<file path="config.mk">
export PLATFORM = asap7
export DESIGN_NAME = dfr_phase_sequencer
export DESIGN_NICKNAME = d
export VERILOG_FILES = /design/src/rtl/dfr_phase_sequencer.sv
export SDC_FILE = /design/constraint.sdc
export NUM_CORES = 1
export LEC_CHECK = 0
export BUFFER_PORTS_ARGS = -buffer_cell BUFx2_ASAP7_75t_R
export CAP_MARGIN = 20
export CORE_MARGIN = 1.2
export CORE_UTILIZATION = 53
export CORNER = WC
export DETAILED_ROUTE_END_ITERATION = 8
export PLACE_DENSITY = 0.84
export SLEW_MARGIN = 20
export SYNTH_ARGS = -nofsm -noshare
export SYNTH_HDL_FRONTEND = slang
export SYNTH_SLANG_ARGS = --single-unit
</file>
<file path="constraint.sdc">
# times in ps, capacitances in fF
create_clock -name S_AXI_ACLK -period 690 [get_ports S_AXI_ACLK]
set_input_delay 69 -clock S_AXI_ACLK [delete_from_list [all_inputs] [get_ports S_AXI_ACLK]]
set_output_delay 69 -clock S_AXI_ACLK [all_outputs]
set_load 2 [all_outputs]
</file>
<file path="src/rtl/dfr_phase_sequencer.sv">
// dfr_phase_sequencer
// Run sequencer for the DFR core. One start pulse steps the reservoir through
// reset, warm-up (INIT) and history capture, then hands off to the matrix
// multiplier. Supports INIT/multiply skip modes, abort, per-sample indexing and
// a sticky address-overflow flag. Every output is decoded from registered
// state or counters, so no input reaches an output combinationally.

module dfr_phase_sequencer #(
  parameter int CNT_WIDTH   = 16,
  parameter int NUM_OUTPUTS = 4
) (
  input  logic                 S_AXI_ACLK,
  input  logic                 S_AXI_ARESETN,
  input  logic                 start,
  input  logic                 abort,
  input  logic [1:0]           mode,
  input  logic [CNT_WIDTH-1:0] num_init_steps,
  input  logic [CNT_WIDTH-1:0] num_steps_per_sample,
  input  logic [CNT_WIDTH-1:0] num_samples,
  input  logic                 mm_busy,
  output logic                 busy,
  output logic                 done,
  output logic                 reservoir_en,
  output logic                 reservoir_rst,
  output logic                 history_en,
  output logic [CNT_WIDTH-1:0] input_addr,
  output logic [CNT_WIDTH-1:0] history_addr,
  output logic [CNT_WIDTH-1:0] sample_idx,
  output logic                 mm_start,
  output logic                 mm_rst,
  output logic [CNT_WIDTH-1:0] mm_rows,
  output logic                 overflow
);

  localparam logic [CNT_WIDTH-1:0] ONE = CNT_WIDTH'(1);

  typedef enum logic [2:0] {
    S_IDLE, S_RST, S_INIT, S_CAPTURE, S_MM_START, S_MM_WAIT, S_DONE, S_ABORT
  } state_t;

  state_t r_state;
  state_t w_next;
  state_t w_post_init;

  // Run configuration, frozen on the start cycle
  logic [CNT_WIDTH-1:0] r_n;
  logic [CNT_WIDTH-1:0] r_p;
  logic [CNT_WIDTH-1:0] r_s;
  logic [1:0]           r_mode;

  // Progress counters
  logic [CNT_WIDTH-1:0] r_init_cnt;
  logic [CNT_WIDTH-1:0] r_step;
  logic [CNT_WIDTH-1:0] r_sample_idx;
  logic [CNT_WIDTH-1:0] r_input_addr;
  logic [CNT_WIDTH-1:0] r_history_addr;
  logic                 r_overflow;
  logic                 r_seen;

  logic w_cap_ok;
  logic w_init_last;
  logic w_step_last;
  logic w_cap_last;

  // A zero-length capture (P or S zero) is skipped entirely.
  assign w_cap_ok    = (r_p != '0) && (r_s != '0);
  assign w_init_last = (r_init_cnt == r_n - ONE);
  assign w_step_last = (r_step == r_p - ONE);
  assign w_cap_last  = w_step_last && (r_sample_idx == r_s - ONE);
  assign w_post_init = w_cap_ok ? S_CAPTURE : (r_mode[1] ? S_DONE : S_MM_START);

  // State register
  always_ff @(posedge S_AXI_ACLK or negedge S_AXI_ARESETN) begin
    if (!S_AXI_ARESETN) r_state <= S_IDLE;
    else                r_state <= w_next;
  end

  // Next-state logic; abort overrides every transition outside IDLE
  always_comb begin
    w_next = r_state;
    case (r_state)
      S_IDLE:     if (start) w_next = S_RST;
      S_RST:      w_next = (!r_mode[0] && (r_n != '0)) ? S_INIT : w_post_init;
      S_INIT:     if (w_init_last) w_next = w_post_init;
      S_CAPTURE:  if (w_cap_last) w_next = r_mode[1] ? S_DONE : S_MM_START;
      S_MM_START: w_next = S_MM_WAIT;
      S_MM_WAIT:  if (!mm_busy && r_seen) w_next = S_DONE;
      S_DONE:     w_next = S_IDLE;
      S_ABORT:    w_next = S_IDLE;
      default:    w_next = S_IDLE;
    endcase
    if (abort && (r_state != S_IDLE)) w_next = S_ABORT;
  end

  // Output decode from registered state and counters only
  always_comb begin
    busy          = (r_state != S_IDLE);
    done          = (r_state == S_DONE);
    reservoir_en  = (r_state == S_INIT) || (r_state == S_CAPTURE);
    reservoir_rst = (r_state == S_RST)  || (r_state == S_ABORT);
    mm_rst        = (r_state == S_RST)  || (r_state == S_ABORT);
    history_en    = (r_state == S_CAPTURE);
    mm_start      = (r_state == S_MM_START);
    input_addr    = r_input_addr;
    history_addr  = r_history_addr;
    sample_idx    = r_sample_idx;
    overflow      = r_overflow;
    mm_rows       = CNT_WIDTH'(NUM_OUTPUTS);
  end

  // Config latch, address/step counters, overflow and multiplier-seen flag.
  // Addresses advance at the edge ending each enabled cycle, so the first
  // enabled cycle presents address 0. Counters hold after the run ends.
  always_ff @(posedge S_AXI_ACLK or negedge S_AXI_ARESETN) begin
    if (!S_AXI_ARESETN) begin
      r_n            <= '0;
      r_p            <= '0;
      r_s            <= '0;
      r_mode         <= '0;
      r_init_cnt     <= '0;
      r_step         <= '0;
      r_sample_idx   <= '0;
      r_input_addr   <= '0;
      r_history_addr <= '0;
      r_overflow     <= 1'b0;
      r_seen         <= 1'b0;
    end else begin
      case (r_state)
        S_IDLE: begin
          if (start) begin
            r_n            <= num_init_steps;
            r_p            <= num_steps_per_sample;
            r_s            <= num_samples;
            r_mode         <= mode;
            r_init_cnt     <= '0;
            r_step         <= '0;
            r_sample_idx   <= '0;
            r_input_addr   <= '0;
            r_history_addr <= '0;
            r_overflow     <= 1'b0;
            r_seen         <= 1'b0;
          end
        end
        S_INIT: begin
          r_init_cnt   <= r_init_cnt + ONE;
          r_input_addr <= r_input_addr + ONE;
          if (&r_input_addr) r_overflow <= 1'b1;
        end
        S_CAPTURE: begin
          r_input_addr   <= r_input_addr + ONE;
          r_history_addr <= r_history_addr + ONE;
          if ((&r_input_addr) || (&r_history_addr)) r_overflow <= 1'b1;
          // sample_idx stays at S-1 after the final step
          if (w_step_last) begin
            r_step <= '0;
            if (!w_cap_last) r_sample_idx <= r_sample_idx + ONE;
          end else begin
            r_step <= r_step + ONE;
          end
        end
        S_MM_START: r_seen <= 1'b0;
        S_MM_WAIT:  if (mm_busy) r_seen <= 1'b1;
        default: ;
      endcase
    end
  end

endmodule

</file>
==> summary.log, run 1 <==
INFO  critical_path  r2r_cells=10
INFO  critical_path  crit_path_start_kind=flop
INFO  critical_path  critical-path-slowest-cell=DFFASRHQNx1_ASAP7_75t_R
INFO  placement      place_hpwl=2050um
INFO  cts            clk_pin_slew=23ps
INFO  pwr            p_int=0.544mW
INFO  cts            cts_post_setup_buffers_inserted=0
INFO  timing         hold_viol_final=0
INFO  global_route   first_global_vias=9,348
INFO  timing         period_share=99.1%
INFO  critical_path  worst_path_largest_cell_delay=111ps
INFO  placement      dp_worst_setup_slack=30.6ps
INFO  cts            post_cts_resized=0
INFO  logic_synthesis synth-async-reset-ratio=100%
INFO  critical_path  family_of_cells_with_the_greatest_summed_delay_on_the_critical_path=simple AND/OR/NAND/NOR gates
INFO  logic_synthesis synth-seq-cells=135
INFO  critical_path  critical_path.startpoint=r_p[4]
INFO  pwr            switching_share=37.8%
INFO  logic_synthesis synth-seq-area-share=40.1%
INFO  critical_path  crit_fanout=11
INFO  cts            postCtsHoldBufs=67
INFO  routing        dr.first_iter.drc_count=326
INFO  floorplanning  die_area=321um2
INFO  critical_path  timing.critical_path.buf_inv=2
INFO  timing         worstMarginPinSlew=203ps
INFO  pwr            net-switching-power=0.332mW
INFO  floorplanning  start_util=54.6%
INFO  cells_and_area post_route_cells_drive_above_1_share=34.4%
INFO  pwr            power.leakage=1660nW
INFO  cts            htree_num_levels=4
INFO  cts            clock_latency=125ps
INFO  logic_synthesis synth.yosys.warnings=1
INFO  logic_synthesis netlist_area=128um2
INFO  critical_path  critPathKind=reg2reg
INFO  pwr            p_comb_share=45.9%
INFO  floorplanning  die_h=17.9um
INFO  pwr            seqPwrFrac=32.9%
INFO  critical_path  r2r_setup_slack=6ps
INFO  logic_synthesis syn_inst_count=952
INFO  routing        first_pass_iteration_count_of_the_detailed_router=4
INFO  cts            max-clock-path-buffers=2
INFO  logic_synthesis post-synth-top-area-cell=DFFASRHQNx1_ASAP7_75t_R
INFO  timing         setup_tns=0ps
INFO  timing         relSlewSlack=36.6%
INFO  critical_path  worst-endpoint-arrival=797ps
INFO  critical_path  setup.worst_path.end_class=flop
INFO  routing        route.antenna.remaining_nets=0
INFO  logic_synthesis syn_avg_cell_area=0.134um2
INFO  timing         max_freq=1.46GHz
INFO  cells_and_area syn_to_final_growth=22.4%
INFO  job            max_cap_violations=0
INFO  critical_path  critical_path.cell_chain=AND5x2 -> BUFx2 -> AND5x1 -> OAI21x1 -> AND2x2 -> OR5x1 -> OR3x1 -> BUFx2 -> OR3x1 -> AND3x1
INFO  logic_synthesis synth_top_flop_cell=DFFASRHQNx1_ASAP7_75t_R
INFO  critical_path  timing.critical_path.depth=10
INFO  critical_path  timing.rr.end=sample_idx[9]
INFO  min_path       path_class_of_the_lowest_slack_min_delay_path=in2async
INFO  timing         final-max-slew-violation-count=0
INFO  pwr            powerDensity=5620nW/um2
INFO  placement      gpl.final_weighted_congestion=0.591
INFO  cells_and_area design.final.nets=1,359
INFO  pwr            power.ir.vdd_worst=2.40mV
INFO  cells_and_area antennaDiodeCount=0
INFO  cells_and_area final_common_cell=BUFx2_ASAP7_75t_R
INFO  logic_synthesis cells_taking_the_most_area_after_synthesis=DFFASRHQNx1_ASAP7_75t_R 40%, AO21x1_ASAP7_75t_R 8.6%, AND3x1_ASAP7_75t_R 4.4%
INFO  logic_synthesis synth_cell_types=40
INFO  floorplanning  row_count=56
INFO  cts            tritoncts.num_buffers=17
INFO  global_route   global_route.overflow_total=0
INFO  routing        final_routed_drc_violation_total=0
INFO  cells_and_area mostFrequentLayoutCells=247 x BUFx2_ASAP7_75t_R, 136 x TIEHIx1_ASAP7_75t_R, 135 x DFFASRHQNx1_ASAP7_75t_R, 125 x AO21x1_ASAP7_75t_R, 105 x INVx1_ASAP7_75t_R
INFO  routing        routed_wire_length_per_instance=2.00um
INFO  timing         final_setup_violation_count=0
INFO  global_route   grt_start_max_net_pins=71
INFO  timing         final_setup_skew=9.13ps
INFO  floorplanning  core_region_area=234um2
INFO  cts            cts_root_buffer=BUFx4_ASAP7_75t_R
INFO  routing        dr_total_vias=10.2k
INFO  floorplanning  floorplan.io_pins=127
INFO  cts            clkSinkCount=135
INFO  timing         time_the_worst_path_needs_with_i_o_delays_and_setup=684ps
INFO  logic_synthesis yosys.area.top_type_share=40.1%
INFO  global_route   globalRouteTotalUtil=10.5%
INFO  routing        finalWirelength=2850um
INFO  routing        post_drt_via_cell_ratio=7.17
INFO  floorplanning  chipWidth=17.9um
INFO  outcome        status=completed
INFO  timing         setup_ws=5.95ps
INFO  critical_path  rr_startpoint=r_p[4]
INFO  cts            tritoncts_clock_tree=built
INFO  pwr            pwr-share-clk=21.2%
INFO  critical_path  critPathCapture=sample_idx[9]
INFO  placement      port_buffers=110
INFO  critical_path  required=803ps
INFO  global_route   grt_pass1_wl=4450um
logic make-up after synthesis:
| group | after synthesis | share of synthesized area, % |
|---|---|---|
| AO/OA/AOI/OAI | 265 | 21.4 |
| XOR/XNOR | 53 | 6.69 |
| adder cells (fa/ha/maj) | 1 | 0.103 |
| buffers and inverters | 173 | 7.65 |
| flip-flops | 135 | 40.1 |
| other | 2 | 0.0686 |
| AND/OR/NAND/NOR | 323 | 23.9 |
worst min path at each step:
stage,cells past startpoint,startpoint,endpoint,slack [ps]
final,2,S_AXI_ARESETN,r_s[2],3
after detailed placement,1,overflow,overflow,87
after global placement,1,overflow,overflow,85
after CTS,3,num_samples[2],r_s[2],0.1
after global routing,3,num_samples[9],r_s[9],0.1
after floorplan,0,S_AXI_ARESETN,history_addr[0],41
layer usage:
metal | global-route usage, % | wire length [um]
M5 | 2.65 | 92
M6 | 0 | 0
M7 | 0 | 0
M4 | 2.43 | 325
M2 | 24.6 | 989
M3 | 21.5 | 1440
layout make-up:
cell class / count / area (um2)
Timing Repair Buffer: 252 / 18.7
Tie cell: 151 / 6.60
Sequential cell: 135 / 51.2
Tap cell: 112 / 3.27
Inverter: 105 / 4.59
Fill cell: 1158 / 77.4
Multi-Input combinational cell: 642 / 66.5
Clock inverter: 8 / 0.714
Clock buffer: 23 / 4.53
stage by stage:
stage	cells	total power [mW]	util, %	hold WS (ps)	instance area [um2]
after floorplan	1101	0.612	-	40.8	134
after global placement	1307	0.675	61.8	85.3	144
after detailed placement	1307	0.681	61.8	86.7	144
after CTS	1405	0.873	66.1	0.102	154
after global routing	1428	0.909	66.9	0.140	156
final	1428	0.877	66.9	2.55	156
sequential cells by signal, indices dropped and copies added (netlist names), 2 cells and up:
name / flops
sample_idx: 16
r_n: 16
r_state: 3
r_s: 16
input_addr: 16
r_step: 16
history_addr: 16
r_p: 16
r_mode: 2
r_init_cnt: 16
cell usage after synthesis, drive strengths merged, types with 13 or more instances:
library cell and count:
AOI21 13, OR3 55, OR2 22, NAND2 23, OA21 53, XOR2 18
OAI21 37, XNOR2 35, AND4 23, NOR2 64, AND3 65, BUF 68
AO21 125, INV 105, DFFASRHQN 135, OR4 19, AND2 24
power by group through the flow:
stage	clock network, mW	registers (mW)	logic, mW
6_report	0.186	0.289	0.403
2_1_floorplan	0	0.280	0.332
5_1_grt	0.193	0.294	0.421
3_3_place_gp	0	0.289	0.387
4_1_cts	0.187	0.287	0.398
3_5_place_dp	0	0.290	0.391
Power figures use the tool's default switching activity.
==> run 2: changes to the inputs <==
MAX_ROUTING_LAYER = M5   (was unset)
==> summary.log, run 2 (synthesis gave the netlist of run 1 again) <==
INFO  cells_and_area post_route_cells_drive_above_1_share=33.8% [-0.65 points]
INFO  cts            clk_pin_slew=24ps [about the same]
INFO  pwr            p_int=0.527mW [-3.1%]
INFO  global_route   grt_start_max_net_pins=70 [-1.4%]
INFO  timing         final_setup_violation_count=0 [unchanged]
INFO  cells_and_area design.final.nets=1,345 [-1.0%]
INFO  min_path       hold_path_cell_cnt=3
INFO  routing        routed_wire_length_per_instance=1.99um [-0.50%]
INFO  cells_and_area final.fill_count=1,148 [-0.86%]
INFO  cts            htree_num_levels=4 [unchanged]
INFO  routing        final_routed_drc_violation_total=0 [unchanged]
INFO  global_route   first_global_vias=9,199 [-1.6%]
INFO  floorplanning  die_h=17.9um [unchanged]
INFO  cts            clkSinkCount=135 [unchanged]
INFO  floorplanning  floorplan.io_pins=127 [unchanged]
INFO  pwr            power.ir.vdd_worst=2.41mV [+0.25%]
INFO  pwr            report.power.total=0.864mW [-1.5%]
INFO  placement      dp_worst_setup_slack=29.7ps [-0.874 ps]
INFO  floorplanning  start_util=54.6% [unchanged]
INFO  placement      place_hpwl=2030um [-0.95%]
INFO  critical_path  required=781ps [-22 ps]
INFO  min_path       timing.hold.worst.start=num_steps_per_sample[6]
INFO  critical_path  worst_path_largest_cell_delay=113ps [+2 ps]
INFO  pwr            net-switching-power=0.335mW [+0.96%]
INFO  global_route   global_route.overflow_total=0 [unchanged]
INFO  critical_path  r2r_cells=9 [-1]
INFO  timing         final-max-slew-violation-count=0 [unchanged]
INFO  routing        post_drt_via_cell_ratio=7.18 [+0.14%]
INFO  cts            max-clock-path-buffers=2 [unchanged]
INFO  timing         max_freq=1.49GHz [+2.0%]
INFO  cells_and_area final_common_cell=BUFx2_ASAP7_75t_R
INFO  pwr            p_comb_share=45.9% [about the same]
INFO  global_route   grt_pass1_wl=4460um [about the same]
INFO  critical_path  timing.rr.end=sample_idx[2]
INFO  routing        dr_total_vias=10.2k [-0.77%]
INFO  timing         rsz0062_at_grt=no
INFO  critical_path  setup.worst_path.end_class=flop
INFO  critical_path  worst-endpoint-arrival=762ps [-35 ps]
INFO  cts            clock_latency=125ps [about the same]
INFO  timing         relSlewSlack=33.1% [-3.5 points]
INFO  critical_path  rr_startpoint=r_s[2]
INFO  floorplanning  row_count=56 [unchanged]
INFO  pwr            switching_share=38.8% [+0.96 points]
INFO  cts            tritoncts.num_buffers=17 [unchanged]
INFO  cts            cts_root_buffer=BUFx4_ASAP7_75t_R
INFO  timing         setup_ws=19.3ps [+13.3 ps]
INFO  pwr            powerDensity=5580nW/um2 [-0.77%]
INFO  floorplanning  die_area=321um2 [unchanged]
INFO  routing        dr.first_iter.drc_count=315 [-3.4%]
INFO  timing         final_setup_skew=9.62ps [+0.488 ps]
INFO  routing        first_pass_iteration_count_of_the_detailed_router=4 [unchanged]
INFO  placement      gpl.final_weighted_congestion=0.659 [+11%]
INFO  cells_and_area mostFrequentLayoutCells=232 x BUFx2_ASAP7_75t_R, 136 x TIEHIx1_ASAP7_75t_R, 135 x DFFASRHQNx1_ASAP7_75t_R, 125 x AO21x1_ASAP7_75t_R, 105 x INVx1_ASAP7_75t_R
INFO  floorplanning  core_region_area=234um2 [unchanged]
INFO  cts            post_cts_resized=0 [unchanged]
INFO  critical_path  crit_path_start_kind=flop
INFO  routing        finalWirelength=2810um [-1.4%]
INFO  critical_path  critical_path.cell_chain=AND5x2 -> BUFx2 -> AND5x1 -> AND2x2 -> AO21x1 -> AND5x1 -> OA31x2 -> OA21x2 -> AO21x1
INFO  outcome        status=completed
INFO  timing         worstMarginPinSlew=214ps [+11.1 ps]
INFO  timing         period_share=97.2% [-1.9 points]
INFO  timing         hold_viol_final=0 [unchanged]
INFO  pwr            power.leakage=1630nW [-1.8%]
INFO  timing         time_the_worst_path_needs_with_i_o_delays_and_setup=671ps [-13.3 ps]
INFO  pwr            seqPwrFrac=33.7% [+0.8 points]
INFO  timing         setup_tns=0ps [unchanged]
INFO  placement      dpl_cell_area=144um2 [-0.45%]
INFO  critical_path  r2r_setup_slack=19ps [+13 ps]
INFO  min_path       path_class_of_the_lowest_slack_min_delay_path=in2reg
INFO  critical_path  crit_fanout=14 [+3]
INFO  cells_and_area antennaDiodeCount=0 [unchanged]
INFO  routing        route.antenna.remaining_nets=0 [unchanged]
INFO  critical_path  critical-path-slowest-cell=DFFASRHQNx1_ASAP7_75t_R
INFO  floorplanning  chipWidth=17.9um [unchanged]
INFO  placement      port_buffers=110 [unchanged]
INFO  cells_and_area final_design_area_no_fill=155um2 [-0.78%]
INFO  job            max_cap_violations=0 [unchanged]
INFO  cells_and_area final_cells=1,415 [-0.91%]
INFO  cts            tritoncts_clock_tree=built
INFO  min_path       worst_hold_path.endpoint=r_p[6]
INFO  cells_and_area syn_to_final_growth=21.5%
INFO  critical_path  critPathKind=reg2reg
INFO  pwr            pwr-share-clk=20.4% [-0.8 points]
INFO  placement      dp.cells=1,299 [-0.61%]
INFO  global_route   globalRouteTotalUtil=13.6% [+3.2 points]
[run 2: cell types whose count changed in the layout (fill, tap and decap cells not counted)]
cell and delta:
INVx3_ASAP7_75t_R +2, BUFx2_ASAP7_75t_R -15, CKINVDCx5p33_ASAP7_75t_R +1, INVx4_ASAP7_75t_R +2, BUFx5_ASAP7_75t_R +1, BUFx6f_ASAP7_75t_R -2
BUFx8_ASAP7_75t_R -2, BUFx3_ASAP7_75t_R +2, BUFx10_ASAP7_75t_R -2
[run 2: through the flow]
step	hold slack [ps]	utilization [%]
floorplan	40.8	-
CTS	0.162	65.9
global placement	85.1	61.5
finish	4.12	66.3
global route	0.0661	66.3
detailed placement	85.5	61.5
[run 2: how the worst max path moves through the flow]
stage | cells past startpoint | to | startpoint
after floorplan | 11 | sample_idx[12] | r_p[1]
after global placement | 10 | sample_idx[3] | r_p[3]
after detailed placement | 10 | sample_idx[9] | r_s[2]
after CTS | 9 | sample_idx[2] | r_s[2]
after global routing | 10 | sample_idx[3] | r_p[3]
final | 9 | sample_idx[2] | r_s[2]
[run 2: repair_timing]
| item | 4_1_cts | 5_1_grt |
|---|---|---|
| hold buffers | 69 | 15 |
| setup buffers | 0 | 0 |
| endpoints found under the hold margin | 118 | 15 |
[run 2: area by class of cell]
type | instances | area [um2] | area share (%)
multi-input cells | 642 | 66.5 | 42.9
flip-flops and latches | 135 | 51.2 | 33.0
repair buffers | 238 | 17.6 | 11.4
tie cells | 151 | 6.60 | 4.26
inverters | 105 | 4.59 | 2.96
clock buffers | 19 | 3.78 | 2.44
well taps | 112 | 3.27 | 2.11
clock inverters | 13 | 1.36 | 0.875
[run 2: per-layer routing]
metal | up-vias | track usage [%] | wire length, um
M7 | - | - | 0
M6 | 0 | - | 0
M5 | 0 | 2.51 | 77
M4 | 83 | 2.32 | 314
M3 | 715 | 21.4 | 1410
M2 | 5563 | 24.9 | 1010
M1 | 3798 | - | -
[run 2: power by group through the flow]
stage	Sequential [mW]	Combinational [mW]	Clock, mW
2_1_floorplan	0.280	0.332	0
3_3_place_gp	0.291	0.383	0
3_5_place_dp	0.293	0.387	0
4_1_cts	0.290	0.394	0.177
5_1_grt	0.294	0.415	0.183
6_report	0.291	0.397	0.176
[run 2: critical path, delay by kind of cell, from the launching register on]
family | cells | cell delay (ps)
compound gates | 4 | 198
simple gates | 4 | 271
flops | 1 | 113
buf+inv | 1 | 50
==> run 3: changes to the inputs <==
--- a/config.mk
+++ b/config.mk
@@ -8,6 +8,8 @@
 export BUFFER_PORTS_ARGS = -buffer_cell BUFx2_ASAP7_75t_R
 export CAP_MARGIN = 20
+export CELL_PAD_IN_SITES_DETAIL_PLACEMENT = 1
+export CELL_PAD_IN_SITES_GLOBAL_PLACEMENT = 2
 export CORE_MARGIN = 1.2
-export CORE_UTILIZATION = 53
+export CORE_UTILIZATION = 35
 export CORNER = WC
 export DETAILED_ROUTE_END_ITERATION = 8
--- a/constraint.sdc
+++ b/constraint.sdc
@@ -3,3 +3,3 @@
 set_input_delay 69 -clock S_AXI_ACLK [delete_from_list [all_inputs] [get_ports S_AXI_ACLK]]
 set_output_delay 69 -clock S_AXI_ACLK [all_outputs]
-set_load 2 [all_outputs]
+set_load 10 [all_outputs]
==> summary.log, run 3 (synthesis gave the netlist of run 1 again) <==
INFO  cells_and_area antennaDiodeCount=0 [unchanged]
INFO  placement      dp.cells=1,336 [+2.8%]
INFO  timing         relSlewSlack=34.9% [+1.8 points]
INFO  cts            tritoncts.num_buffers=17 [unchanged]
INFO  pwr            powerDensity=5890nW/um2 [+5.6%]
INFO  timing         worstMarginPinSlew=208ps [-5.71 ps]
INFO  min_path       path_class_of_the_lowest_slack_min_delay_path=in2async
INFO  cts            clk_pin_slew=24ps [about the same]
INFO  routing        dr.first_iter.drc_count=187 [-41%]
INFO  cells_and_area final_design_area_no_fill=158um2 [+2.0%]
INFO  placement      dpl_cell_area=145um2 [+1.0%]
INFO  timing         setup_ws=8.16ps [-11.1 ps]
INFO  cells_and_area final_core_utilization=44.0% [-22 points]
INFO  cells_and_area final_cells=1,474 [+4.2%]
INFO  critical_path  timing.rr.end=sample_idx[3]
INFO  timing         hold_viol_final=0 [unchanged]
INFO  routing        finalWirelength=3230um [+15%]
INFO  outcome        status=completed
INFO  timing         time_the_worst_path_needs_with_i_o_delays_and_setup=682ps [+11.1 ps]
INFO  routing        final_routed_drc_violation_total=0 [unchanged]
INFO  routing        dr_wl_m4=244um [-22%]
INFO  floorplanning  row_count=70 [+25%]
INFO  critical_path  worst-endpoint-arrival=798ps [+36 ps]
INFO  critical_path  r2r_setup_slack=8ps [-11 ps]
INFO  pwr            power.ir.vdd_worst=1.83mV [-24%]
INFO  cts            tritoncts_clock_tree=built
INFO  cells_and_area design.final.nets=1,377 [+2.4%]
INFO  global_route   grt_pass1_wl=4970um [+12%]
INFO  cts            clkSinkCount=135 [unchanged]
INFO  critical_path  critPathKind=reg2reg
INFO  routing        routed_wire_length_per_instance=2.19um [+10%]
INFO  timing         period_share=98.8% [+1.6 points]
INFO  timing         final-max-slew-violation-count=0 [unchanged]
INFO  cells_and_area post_route_cells_drive_above_1_share=35.3% [+1.5 points]
INFO  global_route   global_route.overflow_total=0 [unchanged]
INFO  cts            cts_root_buffer=BUFx4_ASAP7_75t_R
INFO  cells_and_area final.fill_count=2,381 [+110%]
INFO  floorplanning  core_region_area=359um2 [+54%]
INFO  routing        m3_wl_post_dr=1570um [+11%]
INFO  cts            clock_latency=128ps [+3 ps]
INFO  critical_path  rr_startpoint=r_p[3]
INFO  job            max_cap_violations=0 [unchanged]
INFO  floorplanning  die_area=462um2 [+44%]
INFO  routing        dr_total_vias=10.2k [+0.35%]
INFO  critical_path  setup.worst_path.end_class=flop
INFO  floorplanning  floorplan.io_pins=127 [unchanged]
INFO  global_route   grt_start_max_net_pins=62 [-11%]
INFO  timing         setup_tns=0ps [unchanged]
INFO  placement      port_buffers=110 [unchanged]
INFO  placement      gpl.final_weighted_congestion=0.610 [-7.3%]
INFO  cells_and_area syn_to_final_growth=23.8%
INFO  global_route   globalRouteTotalUtil=10.9% [-2.7 points]
INFO  timing         final_setup_skew=7.98ps [-1.64 ps]
INFO  cells_and_area final_common_cell=BUFx2_ASAP7_75t_R
INFO  routing        post_drt_via_cell_ratio=6.92 [-3.7%]
INFO  floorplanning  start_util=35.5% [-19 points]
INFO  critical_path  crit_fanout=14 [unchanged]
INFO  cells_and_area mostFrequentLayoutCells=264 x BUFx2_ASAP7_75t_R, 136 x TIEHIx1_ASAP7_75t_R, 135 x DFFASRHQNx1_ASAP7_75t_R, 125 x AO21x1_ASAP7_75t_R, 105 x INVx1_ASAP7_75t_R
INFO  critical_path  r2r_cells=10 [+1]
INFO  placement      dp_worst_setup_slack=13.9ps [-15.8 ps]
INFO  routing        route.antenna.remaining_nets=0 [unchanged]
INFO  routing        first_pass_iteration_count_of_the_detailed_router=4 [unchanged]
INFO  timing         max_freq=1.47GHz [-1.6%]
INFO  timing         rsz0062_at_grt=yes
INFO  pwr            power.leakage=1660nW [+2.3%]
INFO  floorplanning  die_h=21.5um [+20%]
INFO  timing         final_setup_violation_count=0 [unchanged]
INFO  routing        detail_route.wirelength.m2=1330um [+32%]
INFO  critical_path  required=806ps [+25 ps]
INFO  critical_path  crit_path_start_kind=flop
INFO  cts            max-clock-path-buffers=2 [unchanged]
INFO  placement      place_hpwl=2340um [+15%]
INFO  cts            htree_num_levels=4 [unchanged]
INFO  floorplanning  chipWidth=21.5um [+20%]
INFO  global_route   first_global_vias=9,527 [+3.6%]
==> run 3: critical path, stage by stage (launching register included) <==
cell and delay [ps]:
DFFASRHQNx1_ASAP7_75t_R 97, BUFx2_ASAP7_75t_R 44, XNOR2x2_ASAP7_75t_R 60, XNOR2x1_ASAP7_75t_R 34, OR5x1_ASAP7_75t_R 65, OR5x1_ASAP7_75t_R 76, OR5x1_ASAP7_75t_R 84, BUFx2_ASAP7_75t_R 51
OA31x2_ASAP7_75t_R 66, AND2x2_ASAP7_75t_R 46, OR3x1_ASAP7_75t_R 43
==> run 3: layer usage <==
layer | up-vias | global-route usage [%] | part of all wire (%)
M7 | - | - | 0
M4 | 83 | 2.08 | 7.5
M1 | 3863 | - | -
M6 | 0 | - | 0
M5 | 0 | 2.18 | 2.7
M3 | 458 | 16.6 | 49
M2 | 5791 | 20.1 | 41
==> run 3: timing repair <==
item,CTS,global route
setup buffers,0,10
hold buffers,95,1
gates resized for setup,0,3
endpoints found under the hold margin,126,1
setup endpoints to repair,0,11
==> run 3: area by class of cell <==
cell class                 instances  area (um2)  share of cell area (%)
sequential                       135        51.2                    32.4
timing repair buffer             269        19.9                    12.6
inverter                         105        4.59                    2.91
tap                              140        4.08                    2.58
multi-input combinational        643        66.8                    42.3
tie                              151        6.60                    4.18
clock inverter                    10       0.860                   0.545
clock buffer                      21        3.99                    2.53
==> run 3: metrics by stage <==
step | power (mW) | hold WS [ps]
after floorplan | 0.670 | 40.8
after global routing | 0.966 | 6.43
final | 0.930 | 5.05
after CTS | 0.930 | 0.0477
after detailed placement | 0.746 | 86.1
after global placement | 0.742 | 86.0
==> run 3: worst max-delay path by stage <==
stage / startpoint / slack (ps) / depth (start not counted) / endpoint
final: r_p[3] / 8 / 10 / sample_idx[3]
after global routing: r_p[3] / -10 / 10 / sample_idx[5]
after CTS: r_p[4] / 9 / 9 / sample_idx[5]
after detailed placement: r_p[4] / 14 / 10 / sample_idx[5]
after global placement: r_p[4] / 17 / 9 / sample_idx[5]
after floorplan: r_p[1] / 11 / 11 / sample_idx[12]
==> run 3: power by group <==
group | total (mW) | switching (mW) | internal, mW
Combinational | 0.466 | 0.252 | 0.212
Sequential | 0.288 | 0.0652 | 0.223
Clock | 0.176 | 0.0772 | 0.0991
